--- src/rtl/cfa_pkg.sv ---
// Shared constants for the gradient-magnitude pipeline: default pixel width,
// mode encodings, per-tap weight shifts and the minimum output width rule.
package cfa_pkg;

    localparam int PIXEL_W_DEFAULT = 12;
    localparam int NUM_TAPS        = 5;

    typedef enum logic {
        MODE_WEIGHTED = 1'b0,   // weights 1,2,4,2,1
        MODE_UNIFORM  = 1'b1    // weights 1,1,1,1,1
    } mode_e;

    // Weights are powers of two, applied as left shifts per tap e1..e5.
    localparam int TAP_SHIFT [NUM_TAPS] = '{0, 1, 2, 1, 0};

    // Worst case is ten times the largest difference (weights sum to 10),
    // which needs four extra bits above the pixel width.
    function automatic int min_out_w(input int pixel_w);
        return pixel_w + 4;
    endfunction

endpackage

--- src/rtl/grad_abs_pipe_abs_diff.sv ---
// Exact |a - b| for unsigned pixels, purely combinational.
module abs_diff #(
    parameter int PIXEL_W = 12
) (
    input  logic [PIXEL_W-1:0] a,
    input  logic [PIXEL_W-1:0] b,
    output logic [PIXEL_W-1:0] y
);

    logic signed [PIXEL_W:0] diff;

    // Signed difference one bit wider than the pixels, folded to its magnitude.
    always_comb begin
        diff = $signed({1'b0, a}) - $signed({1'b0, b});
        y    = diff[PIXEL_W] ? PIXEL_W'(-diff) : diff[PIXEL_W-1:0];
    end

endmodule

--- src/rtl/grad_abs_pipe.sv ---
// Three-stage weighted sum of absolute differences between a local mean and
// five neighbour pixels, with valid/ready flow control on both sides.
module grad_abs_pipe
    import cfa_pkg::*;
#(
    parameter int PIXEL_W = PIXEL_W_DEFAULT,
    parameter int OUT_W   = PIXEL_W + 5
) (
    input  logic               clk,
    input  logic               rst,
    input  logic [PIXEL_W-1:0] e1,
    input  logic [PIXEL_W-1:0] e2,
    input  logic [PIXEL_W-1:0] e3,
    input  logic [PIXEL_W-1:0] e4,
    input  logic [PIXEL_W-1:0] e5,
    input  logic [PIXEL_W-1:0] mean_1,
    input  logic               mode,
    input  logic               in_valid,
    output logic               in_ready,
    output logic [OUT_W-1:0]   grad_abs,
    output logic               out_valid,
    input  logic               out_ready
);

    generate
        if (OUT_W < min_out_w(PIXEL_W)) begin : g_out_w_too_small
            $error("grad_abs_pipe: OUT_W must be at least PIXEL_W+4");
        end
    endgenerate

    // ---------------- stage valids and load conditions ----------------
    logic v1, v2, v3;
    logic ld1, ld2, ld3;

    // A stage loads when it is empty or its contents leave this cycle.
    // NOTE: ld chain is combinational from out_ready back to in_ready; that
    // is what allows full throughput without a skid buffer.
    assign ld3      = !v3 || out_ready;
    assign ld2      = !v2 || ld3;
    assign ld1      = !v1 || ld2;
    assign in_ready = ld1 && !rst;

    // Stage valid bits advance with their load conditions; reset empties all.
    always_ff @(posedge clk or posedge rst) begin
        if (rst) begin
            v1 <= 1'b0;
            v2 <= 1'b0;
            v3 <= 1'b0;
        end else begin
            if (ld1) v1 <= in_valid;
            if (ld2) v2 <= v1;
            if (ld3) v3 <= v2;
        end
    end

    // ---------------- S1: absolute differences ----------------
    logic [PIXEL_W-1:0] pix   [NUM_TAPS];
    logic [PIXEL_W-1:0] abs_c [NUM_TAPS];

    assign pix[0] = e1;
    assign pix[1] = e2;
    assign pix[2] = e3;
    assign pix[3] = e4;
    assign pix[4] = e5;

    for (genvar i = 0; i < NUM_TAPS; i++) begin : g_abs
        abs_diff #(.PIXEL_W(PIXEL_W)) u_abs_diff (
            .a (mean_1),
            .b (pix[i]),
            .y (abs_c[i])
        );
    end

    logic [PIXEL_W-1:0] s1_abs [NUM_TAPS];
    mode_e              s1_mode;

    // ---------------- S2: weighting and partial sums ----------------
    logic [OUT_W-1:0] w_c [NUM_TAPS];

    // Zero-extend each difference, then shift by its tap weight in weighted mode.
    always_comb begin
        for (int i = 0; i < NUM_TAPS; i++) begin
            w_c[i] = OUT_W'(s1_abs[i]);
            if (s1_mode == MODE_WEIGHTED) begin
                w_c[i] = w_c[i] << TAP_SHIFT[i];
            end
        end
    end

    logic [OUT_W-1:0] s2_p0, s2_p1, s2_p2;

    // Data registers of S1/S2 follow their stage's load; contents of an empty
    // stage are don't-care.
    // NOTE: these payload registers have no reset on purpose -- the valid bits
    // alone decide whether they mean anything, so resetting them buys nothing.
    always_ff @(posedge clk) begin
        if (ld1 && in_valid) begin
            s1_abs  <= abs_c;
            s1_mode <= mode_e'(mode);
        end
        if (ld2 && v1) begin
            s2_p0 <= w_c[0] + w_c[1];
            s2_p1 <= w_c[2] + w_c[3];
            s2_p2 <= w_c[4];
        end
    end

    // ---------------- S3: final sum ----------------
    logic [OUT_W-1:0] s3_sum;

    // Output register is reset so grad_abs reads 0 until the first result.
    always_ff @(posedge clk or posedge rst) begin
        if (rst) begin
            s3_sum <= '0;
        end else if (ld3 && v2) begin
            s3_sum <= s2_p0 + s2_p1 + s2_p2;
        end
    end

    assign grad_abs  = s3_sum;
    assign out_valid = v3;

endmodule

--- config.mk ---
export PLATFORM = asap7
export DESIGN_NAME = grad_abs_pipe
export DESIGN_NICKNAME = d
export VERILOG_FILES = /design/src/rtl/cfa_pkg.sv /design/src/rtl/grad_abs_pipe_abs_diff.sv /design/src/rtl/grad_abs_pipe.sv
export SDC_FILE = /design/constraint.sdc
export NUM_CORES = 1
export LEC_CHECK = 0
export BUFFER_PORTS_ARGS = -buffer_cell BUFx3_ASAP7_75t_R
export CAP_MARGIN = 20
export CORE_MARGIN = 3
export CORE_UTILIZATION = 35
export CORNER = BC
export DETAILED_ROUTE_END_ITERATION = 7
export MAX_ROUTING_LAYER = M5
export PLACE_DENSITY_LB_ADDON = 0.08
export SLEW_MARGIN = 15
export SYNTH_ARGS = -nofsm -noshare
export SYNTH_HDL_FRONTEND = slang
export SYNTH_HIERARCHICAL = 1
export SYNTH_MINIMUM_KEEP_SIZE = 0
export SYNTH_SLANG_ARGS = --single-unit
export TNS_END_PERCENT = 1
--- constraint.sdc ---
# times in ps, capacitances in fF
create_clock -name clk -period 470 [get_ports clk]
set_clock_uncertainty 15 [all_clocks]
set_input_delay 94 -clock clk [delete_from_list [all_inputs] [get_ports clk]]
set_output_delay 94 -clock clk [all_outputs]
set_load 2 [all_outputs]
=== Word-level counts from Yosys, hierarchy flattened ===
Index checks and enable logic that the tools add are counted.

* Input port bits: 77
* Output and inout port bits: 19
* Register bits: 127
* Logic and storage cells: 46

* Reductions and logical operators: 11
* $add $sub $neg: 14
* Muxes and demuxes: 8

{| class="wikitable"
|+ Operators with widths
! kind !! number
|-
| $sub 12x12->13 || 5
|-
| $mux 12 || 5
|-
| $neg 12->12 || 5
|-
| $mux 13 || 2
|-
| $add 17x12->17 || 1
|-
| $add 17x13->17 || 1
|-
| $add 17x17->17 || 1
|-
| $add 12x13->14 || 1
|-
| $mux 14 || 1
|-
| $logic_and 1x1->1 || 4
|-
| $logic_not 1->1 || 4
|-
| $logic_or 1x1->1 || 3
|}

=== Depth between registers and ports, before layout ===
Gate-level depths: netlist of the first run.

* Depth after elaboration: 5
* Gate-level depth with buffers: 15
* Mapped depth without buffers: 13

=== By module ===
The synthesis of the first run kept the hierarchy.

{| class="wikitable"
|+ Modules (own cells, without submodules)
! module !! area an instance (sq um) !! seq. area each (sq um) !! times used !! cells an instance
|-
| grad_abs_pipe || 111.085 || 36.946 || 1 || 867
|-
| abs_diff || 15.790 || 0.000 || 5 || 132
|}

=== Worst setup path after synthesis of the first run ===
Ideal clock, no wire load.

* Path kind: reg2reg
* From: reg s1_mode
* To: reg s2_p1[13]
* Data arrival time: 382.7 ps
* Data required time: 444.9 ps
* Cell stages (with the launch flop): 16
* Path slack: 62.2 ps
* Library setup time: 10.1 ps
* Period minus slack after synthesis: 407.8 ps
* Buffers on the path: 4
* Path through: DFFHQNx1 > BUFx2 > BUFx2 > BUFx2 > BUFx2 > AND2x2 > AO21x1 > FAx1 > INVx1 > OA211x2 > OR4x1 > MAJx2 > OA211x2 > OA21x2 > OR3x1 > OA211x2

* Word-level cells in the longest chain between the ends: 2
* Elaborated cells on any way between the ends: 3
* Those cells by class: add/sub (1); mux (2)

{| class="wikitable"
|+ RTL lines
! element !! RTL line !! source
|-
| start: declaration || grad_abs_pipe.sv:75 || <nowiki>mode_e s1_mode;</nowiki>
|-
| start signal: assignment || grad_abs_pipe.sv:99 || <nowiki>s1_mode <= mode_e'(mode);</nowiki>
|-
| $mux 14 / $mux 13 (equally long branches) || grad_abs_pipe.sv:84 || <nowiki>if (s1_mode == MODE_WEIGHTED) begin</nowiki>
|-
| $add 17x13->17 (*) || grad_abs_pipe.sv:103 || <nowiki>s2_p1 <= w_c[2] + w_c[3];</nowiki>
|-
| end signal: assignment || grad_abs_pipe.sv:103 ||
|-
| end: declaration || grad_abs_pipe.sv:90 || <nowiki>logic [OUT_W-1:0] s2_p0, s2_p1, s2_p2;</nowiki>
|}

Mark *: on every way between the ends. The rest lies on a longest branch, timed or not.
A chain may end at the register's enable or synchronous reset.

=== Worst setup path in the final report of the first run ===
Ends and elaborated chain as after synthesis.

==> metrics.txt, run 1 <==
status=completed; register bit total from synthesis=121; post-layout util=39.04%; Nets=1702; crit path launch type=flop; multi-input logic area=141.3 um^2; clk sinks=121; Worst Tran Pin Value=146.4 ps; compound-gate portion of the synthesized area=23.83%; post-CTS setup buffers=0; ranking of synthesized cells by area=DFFHQNx1 16%, XNOR2x2 10%, AO21x1 7.8%; largest net degree at the start of global routing=60; row cnt=85; CTS max path bufs=2; num ports=96; die area=858.5 um^2; DP Worst Slack=93.56 ps; top-area cell type share of the netlist area=15.65%; Hold Path Class=reg2reg; cell area after layout=208.6 um^2; pwr dens=18510 nW/um^2; post-cts sizing count=0; Num CTS Buffers=17; gr usage total=7.264%; CTS H-tree lvls=4; Area after DPL=199.8 um^2; Vias/cell=7.015; FF-to-FF End=s2_p1[13]; Yosys warnings=37; Hold Buf Count CTS=0; fin worst setup slack=99.34 ps; Slew HR=54.25%; Avg WL per Cell=2.237 um; adder-cell share of the synthesized area=7.335%; vias in the first global route=11588; R2R setup slack=99 ps; Via Count=12528; WP data arrival=408 ps; area of the core=534.1 um^2; Period minus WS final=370.7 ps; DRT antenna net count=0; main flop type after synthesis=DFFHQNx1; Hold Violations, Final=0; Register Area=36.95 um^2; r2r startpoint=s1_mode; fmax=2.698 GHz; most common cell in the netlist=AO21x1; syn_area_per_cell=0.1245 um^2; share of layout cells above drive strength 1=48.45%; Setup crit end kind=flop; first-pass GRT wire length=6213 um; final wirelength=3996 um; worst hold slack=25.90 ps; RSZ-0062 raised after global routing=no; Area growth, synth to finish=9.743%; Max Cap Viol=0; Clk Latency, worst-skew pair=64 ps; die height=29.30 um; final setup vio count=0; Cells after Synth=1527; filler instances=2707; IO buf count=94; worst r2r path cells=12; cell leakage power=147.1 nW; Distinct cells, synth=48; DRC violations left=0; final slew viol count=0; mapped cell area=190.0 um^2; CTS clock-pin slew for the worst setup and hold paths=11 ps; Die X=29.30 um; XOR/XNOR Fraction of Synth Area=20.68%; Critical Path RT=507 ps; post-synthesis sequential area ratio=19.44%; CTS root buffer=BUFx8; hpwl dp=3323 um; Synth top cells by count=169 x AO21x1, 138 x INVx1, 133 x AND2x2; VDD IR max=5.618 mV; Placer Congestion=0.5876; setup_tns=0 ps; CTS tree=built; Setup crit end=s2_p1[13]; Setup Crit Path Kind=reg2reg; largest area contributor in the netlist=DFFHQNx1; Iteration-0 DRC Markers=211; asr flop ratio synth=15.70%; n_diodes=0; largest family of logic cells by synthesized area=compound AO/OA/AOI/OAI gates; worst setup path start=s1_mode; final worst path period share=78.86%; Initial Util=35.58%; simple logic cell fraction of the synthesized area=22.51%; gr ovfl total=0; worst-path maximum fanout=24; count of TritonRoute iterations in the first routing pass=4
## power by group
part           switching [mW]  internal [mW]  total (mW)
registers               0.171          0.645       0.817
clock network           0.213          0.481       0.694
logic                   0.948           1.40        2.35
## logic make-up (layout without fill, tap and decap cells)
kind of cell	after synthesis	count (layout)
AOI/OAI and AO/OA	396	396
and+or+nand+nor	463	463
other	2	20
adders and majority gates	94	94
DFF	121	121
buffers and inverters	210	281
xor gates and xnor gates	241	241
## area by class of cell
cell class              instances  share of cell area, %
multi-input cells            1194                  67.76
flip-flops and latches        121                  17.72
repair buffers                105                  4.432
clock buffers                  24                  3.642
inverters                     144                  3.097
well taps                     170                  2.377
clock inverters                 8                 0.5593
tie cells                      20                 0.4195
## critical path, stage by stage (launching register included)
cell and delay (ps):
DFFHQNx1 39, BUFx3 25, INVx2 33, AO21x1 29, FAx1 26, INVx1 11, OA211x2 27, OR4x1 27
MAJx2 22, OA211x2 27, OA21x2 20, OR3x1 25, OA211x2 28
## metal layers
layer / vias to the layer above / routed length (um) / track usage, % / share of wire [%]
M1: 5171 / - / - / -
M2: 7011 / 1818 / 13.28 / 45
M3: 277 / 1871 / 10.89 / 47
M4: 69 / 199 / 1.601 / 5.0
M5: 0 / 106 / 1.320 / 2.7
M6: 0 / 0 / - / 0
M7: - / 0 / - / 0
## layout by cell type, fill, tap and decap left out, types with 72 or more instances in the layout
master    count
OA21x2       76
AO21x1      169
DFFHQNx1    102
INVx1       138
AND2x2      133
BUFx3       104
NOR2x1       90
XNOR2x2     122
MAJx2        72
XOR2x2       74
## metrics by stage
stage,cells,power [mW]
2_1_floorplan,1545,2.976
3_3_place_gp,1754,3.200
3_5_place_dp,1754,3.204
4_1_cts,1786,3.900
5_1_grt,1786,4.019
6_report,1786,3.860
## sequential cells by signal (all words and copies together), names as in the netlist
| signal | flops |
|---|---|
| s2_p1 | 15 |
| out_valid | 1 |
| s2_p0 | 14 |
| v2 | 1 |
| v1 | 1 |
| grad_abs | 16 |
| s1_abs | 60 |
| s2_p2 | 12 |
| s1_mode | 1 |
## worst min path at each step
stage | start | endpoint | slack (ps) | cells after the start
floorplan | s2_p1[14] | s2_p1[14] | 23 | 1
global placement | s2_p2[1] | s2_p2[1] | 26 | 1
detailed placement | s2_p2[1] | s2_p2[1] | 26 | 1
CTS | s2_p2[1] | s2_p2[1] | 26 | 1
global route | s2_p2[1] | s2_p2[1] | 27 | 1
finish | s2_p2[1] | s2_p2[1] | 26 | 1
Note: power is estimated with default switching activity, not from simulation.
==> inputs of run 2 (changes only) <==
- clock period: 470 -> 390 ps (I/O delays scaled with it)
==> run 2 against run 1 <==
Net effect: clock-buffer cell count unchanged; maximum frequency rose by 5.6%; global-route usage up 0.18 points; via count rose by 1.4%; register-to-register slack got worse by 60 ps; sequential power grew 21%; combinational power increased by 22%; critical path type unchanged; largest power group unchanged.
==> metrics.txt, run 2 (synthesis results as in run 1) <==
setup_tns=0 ps (unchanged); cell leakage power=147.7 nW (was 147.1 nW); Period minus WS final=351.0 ps (was 370.7 ps); Crit path max-delay family=compound AO/OA/AOI/OAI gates (unchanged); CTS max path bufs=2 (unchanged); CTS root buffer=BUFx8 (unchanged); Hold Path End=v1 (was s2_p2[1]); worst setup path start=s1_mode (unchanged); CP cell instances=INVx2 -> BUFx6f -> AO21x1 -> FAx1 -> NOR2x1 -> AO221x1 -> AOI21x1 -> AO21x1 -> AO221x1 -> XOR2x2 -> AO21x1 (was BUFx3 -> INVx2 -> AO21x1 -> FAx1 -> INVx1 -> OA211x2 -> OR4x1 -> MAJx2 -> OA211x2 -> OA21x2 -> OR3x1 -> OA211x2); sequential power share=21.2% (about the same); gr ovfl total=0 (unchanged); row cnt=85 (unchanged); largest net degree at the start of global routing=51 (was 60); pwr dens=22220 nW/um^2 (was 18510 nW/um^2); DRT antenna net count=0 (unchanged); Vias/cell=7.065 (was 7.015); Setup crit end kind=flop (unchanged); WP data arrival=383 ps (was 408 ps); Slowest Stage Delay on Critical Path=56 ps (was 39 ps); Avg WL per Cell=2.295 um (was 2.237 um); Via Count=12703 (was 12528); Setup Crit Path Kind=reg2reg (unchanged); Iteration-0 DRC Markers=296 (was 211); final worst path period share=90.01% (was 78.86%); count of TritonRoute iterations in the first routing pass=5 (was 4); most common cell after layout, fill and taps aside=AO21x1 (unchanged); clock power share=17.4% (was 18.0%); post-layout util=39.21% (was 39.04%); Slew HR=63.07% (was 54.25%); Nets=1714 (was 1702); IO buf count=94 (unchanged); hpwl dp=3455 um (was 3323 um); share of layout cells above drive strength 1=48.83% (was 48.45%); R2R setup slack=39 ps (was 99 ps); post-CTS setup buffers=0 (unchanged); clk sinks=121 (unchanged); Critical Path RT=422 ps (was 507 ps); CP max stage cell=DFFHQNx1 (unchanged); CTS H-tree lvls=4 (unchanged); FF-to-FF End=s2_p0[12] (was s2_p1[13]); final wirelength=4127 um (was 3996 um); CTS tree=built (unchanged); final setup vio count=0 (unchanged); die height=29.30 um (unchanged); max FFs per register=60 (unchanged); die area=858.5 um^2 (unchanged); Top reg by flops=s1_abs (unchanged); fmax=2.849 GHz (was 2.698 GHz); Hold Buf Count CTS=0 (unchanged); Routed M2 length=1876 um (was 1818 um); Hold Violations, Final=0 (unchanged); Buf/Inv on CP=2 (was 3); Clk Latency, worst-skew pair=65 ps (was 64 ps); post-cts sizing count=0 (unchanged); Area growth, synth to finish=10.22% (was 9.743%); Combinational Power Share=61.4% (was 60.9%); crit path launch type=flop (unchanged); Die X=29.30 um (unchanged); num ports=96 (unchanged); n_diodes=0 (unchanged); placed insts=1766 (was 1754); gr usage total=7.443% (was 7.264%); fin cells=1798 (was 1786); VDD IR max=6.800 mV (was 5.618 mV); Worst Tran Pin Value=118.2 ps (was 146.4 ps); most frequent cells in the layout=169 x AO21x1, 138 x INVx1, 133 x AND2x2 (unchanged); DRC violations left=0 (unchanged); final slew viol count=0 (unchanged); worst r2r path cells=11 (was 12); status=completed (unchanged); Hold Path Class=in2reg (was reg2reg); Max Cap Viol=0 (unchanged); RSZ-0062 raised after global routing=no (unchanged); hold_sp=in_valid (was s2_p2[1]); vias in the first global route=11301 (was 11588); total net switching power=1.618 mW (was 1.333 mW); area of the core=534.1 um^2 (unchanged); CTS clock-pin slew for the worst setup and hold paths=10 ps (was 11 ps); switching fraction of total power=34.76% (was 34.52%); first-pass GRT wire length=6346 um (was 6213 um); Placer Congestion=0.6269 (was 0.5876); most frequent CP cell=AO21x1 (was OA211x2); r2r startpoint=s1_mode (unchanged); Hold Path Depth=2 (was 1); worst-path maximum fanout=50 (was 24); Initial Util=35.58% (unchanged); M3 WL post-DR=1941 um (was 1871 um); Power Internal=3.036 mW (was 2.527 mW); Num CTS Buffers=17 (unchanged); routed wl M4=221 um (was 199 um)
-- run 2: changes by cell type in the layout (fill, tap and decap cells not counted), sizes merged --
cell,change
BUF,+12
-- run 2: layout make-up --
class	instances	area (um^2)
fill	2700	324.7
multi-input combinational	1194	141.3
sequential	121	36.95
timing repair buffer	117	10.41
clock buffer	24	7.319
inverter	144	6.459
tap	170	4.957
clock inverter	8	1.181
tie	20	0.8748
-- run 2: worst max path at each step --
stage	slack (ps)	cells after the start	end
final	39	11	s2_p0[12]
after global routing	27	11	s2_p0[12]
after CTS	37	11	s2_p1[13]
after detailed placement	31	13	s1_abs[6]
after global placement	33	13	s1_abs[6]
after floorplan	0.6	15	s2_p1[13]
-- run 2: metal layers --
layer	track usage, %	part of all wire [%]	up-vias
M7	-	0	-
M6	-	0	0
M5	1.200	2.1	0
M4	1.525	5.4	70
M3	11.08	47	347
M2	13.93	45	7085
M1	-	-	5201
-- run 2: power groups by stage --
stage               sequential, mW  combinational (mW)  clock (mW)
finish                       0.987                2.86       0.811
global route                  1.00                2.99       0.840
CTS                          0.991                2.89       0.824
detailed placement            1.00                2.88           0
global placement              1.00                2.87           0
floorplan                    0.899                2.69           0
-- run 2: per-stage QoR --
stage	hold WS, ps	setup slack (ps)	total power [mW]	instance area [um^2]
floorplan	23.19	0.6261	3.588	190.9
global placement	24.72	32.62	3.877	201.0
detailed placement	25.00	31.15	3.886	201.0
CTS	9.469	36.64	4.701	209.5
global route	12.04	27.16	4.837	209.5
finish	15.55	38.97	4.654	209.5
